--- src/rtl/mux3_3_pkg.sv ---
// ============================================================================
// Module   : mux3_3_pkg
// Brief    : Select-code constants and default data width for mux3_3_sel.
// Revision : 1.0 - initial release
// ============================================================================
`default_nettype none

package mux3_3_pkg;

  localparam int unsigned DEF_WIDTH = 3;

  localparam logic [1:0] SEL_E0  = 2'b00;
  localparam logic [1:0] SEL_E1  = 2'b01;
  localparam logic [1:0] SEL_E2  = 2'b10;
  localparam logic [1:0] SEL_INV = 2'b11;

endpackage

`default_nettype wire

--- src/rtl/mux3_3_sel_reg.sv ---
// ============================================================================
// Module   : mux3_3_sel_reg
// Brief    : WIDTH-bit D register with asynchronous active-high clear.
// Revision : 1.0 - initial release
// ============================================================================
`default_nettype none

module mux3_3_sel_reg #(
  parameter int unsigned WIDTH = 3
) (
  input  logic             clk,
  input  logic             rst,
  input  logic [WIDTH-1:0] i_d,
  output logic [WIDTH-1:0] o_q
);

  logic [WIDTH-1:0] r_q;

  always_ff @(posedge clk or posedge rst) begin
    if (rst) begin
      r_q <= '0;
    end else begin
      r_q <= i_d;
    end
  end

  assign o_q = r_q;

endmodule

`default_nettype wire

--- src/rtl/mux3_3_sel.sv ---
// ============================================================================
// Module   : mux3_3_sel
// Brief    : 3-way WIDTH-bit selector with combinational and registered result.
//            Define MUX3_3_SEL_ERRO_EN to add the sticky Erro output.
// Revision : 1.0 - initial release
// ============================================================================
`default_nettype none

module mux3_3_sel
  import mux3_3_pkg::*;
#(
  parameter int unsigned WIDTH = DEF_WIDTH
) (
  input  logic             clock,
  input  logic             reset,
  input  logic [WIDTH-1:0] Entrada0,
  input  logic [WIDTH-1:0] Entrada1,
  input  logic [WIDTH-1:0] Entrada2,
  input  logic [1:0]       Controle,
  output logic [WIDTH-1:0] Resultado,
  output logic [WIDTH-1:0] ResultadoReg,
  output logic             SelInvalido
`ifdef MUX3_3_SEL_ERRO_EN
  ,
  output logic             Erro
`endif
);

  logic [WIDTH-1:0] w_resultado;
  logic             w_sel_invalido;

  // Unknown select codes fall into the default arm, giving all-zero.
  always_comb begin
    w_resultado    = '0;
    w_sel_invalido = 1'b0;
    case (Controle)
      SEL_E0:  w_resultado = Entrada0;
      SEL_E1:  w_resultado = Entrada1;
      SEL_E2:  w_resultado = Entrada2;
      SEL_INV: w_sel_invalido = 1'b1;
      default: w_resultado = '0;
    endcase
  end

  assign Resultado   = w_resultado;
  assign SelInvalido = w_sel_invalido;

  mux3_3_sel_reg #(
    .WIDTH (WIDTH)
  ) u_resultado_reg (
    .clk (clock),
    .rst (reset),
    .i_d (w_resultado),
    .o_q (ResultadoReg)
  );

`ifdef MUX3_3_SEL_ERRO_EN
  logic r_erro;

  // Set-only; only reset clears it.
  always_ff @(posedge clock or posedge reset) begin
    if (reset) begin
      r_erro <= 1'b0;
    end else if (w_sel_invalido) begin
      r_erro <= 1'b1;
    end
  end

  assign Erro = r_erro;
`endif

endmodule

`default_nettype wire

--- config.mk ---
export PLATFORM = asap7
export DESIGN_NAME = mux3_3_sel
export DESIGN_NICKNAME = d
export VERILOG_FILES = /design/src/rtl/mux3_3_pkg.sv /design/src/rtl/mux3_3_sel_reg.sv /design/src/rtl/mux3_3_sel.sv
export SDC_FILE = /design/constraint.sdc
export NUM_CORES = 1
export LEC_CHECK = 0
export ABC_AREA = 1
export BUFFER_PORTS_ARGS = -buffer_cell BUFx2_ASAP7_75t_R
export CAP_MARGIN = 20
export CORE_AREA = 0.8 0.8 4.9 5.1
export CORNER = TC
export DETAILED_ROUTE_END_ITERATION = 8
export DIE_AREA = 0 0 5.7 5.9
export HOLD_SLACK_MARGIN = 2.0
export PLACE_DENSITY = 0.59
export SLEW_MARGIN = 40
export SYNTH_ARGS = -nofsm -noshare
export SYNTH_HDL_FRONTEND = slang
export SYNTH_SLANG_ARGS = --single-unit
--- constraint.sdc ---
# times in ps, capacitances in fF
create_clock -name clock -period 140 [get_ports clock]
set_input_delay 28 -clock clock [delete_from_list [all_inputs] [get_ports clock]]
set_output_delay 28 -clock clock [all_outputs]
set_load 10 [all_outputs]
; ---- Yosys cells after proc, flatten, opt, wreduce, memory -nomap -nowiden
; Cells that the tools add are included.
[totals]
elab_cells = 7
inputBits = 13
regBits = 3
out_inout_bits = 7
[classes]
muxes = 2
n_reduce_logical = 1
eq_ne = 3
[op_table]
columns = operator, n
row1 = 3-bit one-hot mux with 3 select lines, 1
row2 = 2-bit == test (second input constant), 2
row3 = 2-bit by 1-bit == test with 1-bit output (second input constant), 1
row4 = 2-bit logical NOT, 1
row5 = 1-bit 2-to-1 mux, 1

; ---- Logic depth before layout (Yosys ltp)
; Gate-level depths: netlist of the first run.
[logic_depth]
depth_word = 2
depth_mapped = 4
mapped_depth_nobuf = 3

; ---- Modules after synthesis
; Synthesis of the first run repeated with hierarchy kept, for this count alone.
[hier_totals]
hier_cells = 26
area_unflattened_um2 = 3.937
[by_module_without_submodules]
columns = mod, cells_each, area_each_um2, n_inst
row1 = mux3_3_sel, 18, 2.464, 1
row2 = mux3_3_sel_reg, 8, 1.473, 1

; ---- Least setup slack after synthesis of the first run
; OpenSTA, ideal clock, no wires.
[synth_timing]
path_kind = input -> register
from = input port Controle[0]
to = register u_resultado_reg.r_q[0] (netlist: u_resultado_reg.o_q[0])
setup_slack_ps = -25.8
required_time_ps = 102.5
t_arrival_ps = 128.3
stages = 4
setup_time_ps = 37.5
cell_sequence = BUFx6f > NOR2x2 > NAND2x1 > NAND3x1
[synth_via]
elab_chain_len = 2
elab_cells_between_ends = 4
classes_between = eq/ne (2) / mux (1) / reduce/logical (1)
[synth_lines]
columns = item, line_no
row1 = start: declaration, mux3_3_sel.sv:19  ; input logic [1:0] Controle,
row2 = "2-bit == test, or another cell as far along", mux3_3_sel.sv:36  ; case (Controle)
row3 = 3-bit one-hot mux with 3 select lines (*), mux3_3_sel.sv:36
row4 = named net Resultado[0], mux3_3_sel.sv:20  ; output logic [WIDTH-1:0] Resultado,
row5 = end signal: assignment, mux3_3_sel_reg.sv:23  ; r_q <= i_d;
row6 = end: declaration, mux3_3_sel_reg.sv:17  ; logic [WIDTH-1:0] r_q;
; The timed path passes the listed nets; every way through them passes the cells marked *.

; ---- Worst setup path in the final report of the first run
[layout_timing]
from = register u_resultado_reg.r_q[1] (netlist: u_resultado_reg.o_q[1])
to = output port ResultadoReg[1]
[layout_lines]
columns = item, line_no
row1 = end: declaration, mux3_3_sel.sv:21  ; output logic [WIDTH-1:0] ResultadoReg,
; No word-level cell between the ends.

==> impl_metrics.yaml, run 1 <==
global_route:
  grt-ovfl-total: 0
  grt_pass1_wl_um: 154
  grt_max_degree: 7
  grtUsageTotal_pct: 3.75
  grt_pass1_vias: 392
critical_path:
  path_class: "register to output port"
  crit_fanout: 1
  path_cells: "INVx1 -> BUFx6f"
  crit_slowest_cell: "DFFASRHQNx1"
  arrival_ps: 129
  start_kind: "register"
  end_kind: "output port"
  cp_slowest_stage_delay_ps: 55
  cp.required_ps: 112
clock_network:
  cts_buffer_depth: 2
  clkTransAtPathRegs_ps: 10
  clock_sinks: 3
  cts_buffers: 3
  cts_root_buf: "BUFx2"
  cts_tree: "done"
  h-tree-depth: 1
floorplan:
  rows: 15
  io_pins: 20
  die_w_um: 5.70
  core-area_um2: 16.4
  chipHeight_um: 5.90
  die-area_um2: 33.6
  initial_utilization_pct: 23.3
pwr:
  ir_worst_vdd_mv: 3.88
  p_leak_nw: 6.53
  p_per_area_nw_per_um2: 15800
drt:
  drc: 0
  vias: 324
  firstDrtPassIters: 1
  drt-initial-drc-count: 0
  wire_per_inst_um: 0.965
  vias_per_cell: 3.81
  drt_wl_total_um: 82
  ant_nets: 0
logic_synthesis:
  synth_compound_area_share_pct: 0
  synthDistinctLibCells: 10
  ys_ff_latch: 3
  synth-simple-area-share_pct: 50.8
  synth_fa_ha_area_share_pct: 0
  ys_seq_area_share_pct: 29.8
  yosysWarnings: 1
  synth_xor_area_share_pct: 0
  mappedNetlistArea_um2: 3.82
  synth_comb_area_leader: "simple AND/OR/NAND/NOR gates"
  postSynthCellCount: 26
  postSynthAreaPerCell_um2: 0.147
final_layout:
  area_growth_pct: 119
  final_cells: 85
  largest_register_ffs: 3
  fin_nets: 69
  diodes: 0
  fill_cells: 85
  final_common_cell: "BUFx2"
  postLayoutCellArea_um2: 8.38
  drive_above_1_share_pct: 76.4
  layout_common_cells: "BUFx2, BUFx6f, NAND3x2"
timing:
  worstMarginPinSlew_ps: 34.5
  rsz0062_at_grt: "true"
  max_freq_ghz: 6.37
  fin_crit_ps: 157
  finalSetupViolations: 6
  final-hold-violation-count: 0
  drv_slew: 0
  relSlewSlack_pct: 89.2
  setup_ws_ps: -17.0
  post-route-period-util_pct: 112
  fin_tns_setup_ps: -79.0
place:
  numPortBuffers: 19
  hpwlAfterDp_um: 64.5
  dp_cells: 78
  gp_congestion: 0.458
  placed_cell_area_um2: 6.59
outcome:
  outcome: "complete, but fails checks"
  violations: "setup timing"
flow_run:
  maxCapViolations: 0
min_path:
  hold_path_class: "input pin to async pin"
## worst paths after layout
check | start | to | slack [ps] | cells after the start
setup / recovery | u_resultado_reg.o_q[1]$_DFF_PP0_ | ResultadoReg[1] | -17 | 2
hold / removal | reset | u_resultado_reg.o_q[1]$_DFF_PP0_ | 11 | 3
max in group asynchronous | reset | u_resultado_reg.o_q[0]$_DFF_PP0_ | 114 | 3
min in group clock | Entrada0[2] | u_resultado_reg.o_q[2]$_DFF_PP0_ | 18 | 3
## cells by family (layout without fill, tap and decap cells)
logic type	Yosys count	in the layout
buf+inv	8	35
other cells	1	3
flops	3	3
simple gates	14	14
## metrics by stage
stage	utilization [%]	hold WS, ps	worst slack (ps)	power (W)
4_1_cts	50.9	11.0	-19.2	0.000133
6_report	51.1	10.9	-17.0	0.000133
2_1_floorplan	-	13.5	-0.587	0.0000620
3_5_place_dp	40.2	31.6	-45.9	0.0000741
5_1_grt	51.1	12.0	-23.3	0.000138
3_3_place_gp	40.2	31.6	-45.0	0.0000739
## area by class of cell
cell class | instances | area [µm²] | share of cell area, %
timing repair buffer | 25 | 2.73 | 32.5
multi-input combinational | 14 | 2.90 | 34.6
tap | 30 | 0.875 | 10.4
sequential | 3 | 1.14 | 13.6
inverter | 6 | 0.321 | 3.83
clock buffer | 4 | 0.292 | 3.48
tie | 3 | 0.131 | 1.57
## repair_timing
action | 4_1_cts | 5_1_grt
setup endpoints to repair | 7 | 7
hold buffers | 1 | 0
setup buffers | 2 | 0
pin swaps | 7 | 6
hold endpoints to repair | 3 | 0
resized for setup | 34 | 1
## cell usage after synthesis, drive strengths merged
library cell,instances,area share [%]
NAND3,9,38
NOR2,1,3.8
AND2,1,2.3
BUF,2,11
DFFASRHQN,3,30
TIEHI,1,1.1
INV,6,7.6
NAND2,3,6.9
## report_power, final
part,internal (W),switching (W),total (W)
clock network,0.0000284,0.0000139,0.0000423
logic,0.0000291,0.0000388,0.0000679
registers,0.0000218,0.000000644,0.0000225
## critical path: cells and delay by family (launching register included)
kind | cells | cell delay, ps
buf+inv | 2 | 39
flops | 1 | 55
## per-layer routing
metal  track usage, %  wire length, µm
M7                  0                0
M6                  0                0
M5               3.94               10
M4              0.493                4
M3               7.69               42
M2               6.41               24
No activity file was read; power rests on OpenSTA's default activity.
==> run 2: changes to the inputs <==
--- a/config.mk
+++ b/config.mk
@@ -12,9 +12,10 @@
 export CORNER = TC
 export DETAILED_ROUTE_END_ITERATION = 8
 export DIE_AREA = 0 0 5.7 5.9
-export HOLD_SLACK_MARGIN = 2.0
-export PLACE_DENSITY = 0.59
+export PLACE_DENSITY = 0.6
 export SLEW_MARGIN = 40
 export SYNTH_ARGS = -nofsm -noshare
 export SYNTH_HDL_FRONTEND = slang
+export SYNTH_HIERARCHICAL = 1
+export SYNTH_MINIMUM_KEEP_SIZE = 0
 export SYNTH_SLANG_ARGS = --single-unit
==> impl_metrics.yaml, run 2 <==
timing:
  drv_slew: 0
  rsz0062_at_grt: "true"
  max_freq_ghz: 6.27
  post-route-period-util_pct: 114
  setup_ws_ps: -19.6
  final-hold-violation-count: 0
  fin_crit_ps: 160
  finalSetupViolations: 6
  worstMarginPinSlew_ps: 35.8
  relSlewSlack_pct: 88.8
final_layout:
  final_common_cell: "BUFx2"
  area_growth_pct: 116
  diodes: 0
  fin_nets: 68
  drive_above_1_share_pct: 83.3
  largest_register_ffs: 3
  postLayoutCellArea_um2: 8.49
  fill_cells: 87
  layout_common_cells: "BUFx2, NAND3x2, BUFx6f"
logic_synthesis:
  postSynthAreaPerCell_um2: 0.151
  synthFlopType: "DFFASRHQNx1"
  yosysWarnings: 33
  postSynthCellCount: 26
  ys_seq_area_share_pct: 28.9
  yosysTopAreaCell: "NAND3x1"
  synth_area_leaders: "NAND3x1, DFFASRHQNx1, INVx3, BUFx12f, NAND2x1"
  synth_common_cells: "NAND3x1, INVx3, DFFASRHQNx1, NAND2x1, INVx2"
  synth_top_cell_area_share_pct: 36.7
  ys_ff_latch: 3
  yosysMostFrequentCell: "NAND3x1"
  synthDistinctLibCells: 10
  mappedNetlistArea_um2: 3.94
  async_flop_share_pct: 100
drt:
  vias_per_cell: 3.68
  drc: 0
  wire_per_inst_um: 0.905
  drt-initial-drc-count: 4
  drt_wl_total_um: 76
  firstDrtPassIters: 2
  vias: 309
  ant_nets: 0
critical_path:
  startpoint: "u_resultado_reg/o_q[2]$_DFF_PP0_"
  arrival_ps: 132
  end_kind: "output port"
  crit_fanout: 1
  start_kind: "register"
  path_class: "register to output port"
  cp.required_ps: 112
place:
  gp_congestion: 0.458
  numPortBuffers: 19
  hpwlAfterDp_um: 67.7
  placed_cell_area_um2: 6.71
floorplan:
  rows: 15
  initial_utilization_pct: 24.0
  die-area_um2: 33.6
  io_pins: 20
  die_w_um: 5.70
  core-area_um2: 16.4
  chipHeight_um: 5.90
clock_network:
  cts_tree: "done"
  clock_sinks: 3
  cts_root_buf: "BUFx2"
  cts_buffers: 3
  h-tree-depth: 1
  clkTransAtPathRegs_ps: 10
  cts_buffer_depth: 2
flow_run:
  maxCapViolations: 0
pwr:
  ir_worst_vdd_mv: 3.83
  power.total_w: 0.000133
  p_per_area_nw_per_um2: 15700
  p_leak_nw: 6.71
global_route:
  grt_max_degree: 7
  grt_pass1_vias: 409
  grtUsageTotal_pct: 3.55
  grt-ovfl-total: 0
  grt_pass1_wl_um: 142
min_path:
  hold_path_class: "input pin to async pin"
outcome:
  violations: "setup timing"
  outcome: "complete, but fails checks"
-- run 2: final timing paths --
kind                       cells past startpoint                                to  slack [ps]
worst max-delay path                           2                   ResultadoReg[2]         -20
worst min-delay path                           3  u_resultado_reg/o_q[2]$_DFF_PP0_          10
max in group asynchronous                      3  u_resultado_reg/o_q[1]$_DFF_PP0_         115
min in group clock                             3  u_resultado_reg/o_q[2]$_DFF_PP0_          17
-- run 2: metal layers --
metal  wire, µm  share of wire (%)  vias up  GRT usage (%)
M1            -                  -      124              -
M4            5                6.6       12          0.616
M2           20                 26      149           5.21
M6            0                  0        0              0
M7            0                  0        -              0
M3           43                 57       24           7.59
M5            7                9.2        0           4.20
-- run 2: stage by stage --
stage	util (%)	TNS (ps)	setup WS, ps	hold slack (ps)	instances
3_5_place_dp	40.9	-174	-45.8	30.4	78
6_report	51.7	-84.5	-19.6	9.57	84
4_1_cts	51.6	-95.3	-20.7	9.96	84
3_3_place_gp	40.9	-170	-45.3	30.1	78
5_1_grt	51.7	-109	-22.7	10.5	84
2_1_floorplan	-	-1.44	-0.587	10.3	28
-- run 2: cells by family (layout without fill, tap and decap cells) --
| logic type | count (synthesis) | after routing | share of synthesized area (%) |
|---|---|---|---|
| AND/OR/NAND/NOR | 14 | 14 | 49.3 |
| buffers and inverters | 8 | 34 | 20.7 |
| flip-flops | 3 | 3 | 28.9 |
| other | 1 | 3 | 1.11 |
-- run 2: critical path, cell delays in order, from the launching register on --
cell and delay (ps):
DFFASRHQNx1 63, INVx3 11, BUFx6f 22
-- run 2: cell type report --
type	count	area (µm²)	area share, %
Timing Repair Buffer	24	2.70	31.8
Tap cell	30	0.875	10.3
Clock buffer	4	0.292	3.44
Tie cell	3	0.131	1.55
Inverter	6	0.452	5.33
Sequential cell	3	1.14	13.4
Multi-Input combinational cell	14	2.90	34.2
-- run 2: what timing repair did --
item | 4_1_cts | 5_1_grt
pin swaps | 7 | 4
setup buffers | 1 | 0
gates resized for setup | 34 | 1
gates cloned | 0 | 0
hold buffers | 1 | 0
setup endpoints to repair | 7 | 6
endpoints found under the hold margin | 3 | 0
-- run 2: power breakdown --
group / internal (W) / total (W) / switching (W)
Sequential: 0.0000218 / 0.0000235 / 0.00000166
Combinational: 0.0000292 / 0.0000679 / 0.0000388
Clock: 0.0000284 / 0.0000418 / 0.0000134
Total: 0.0000794 / 0.000133 / 0.0000538
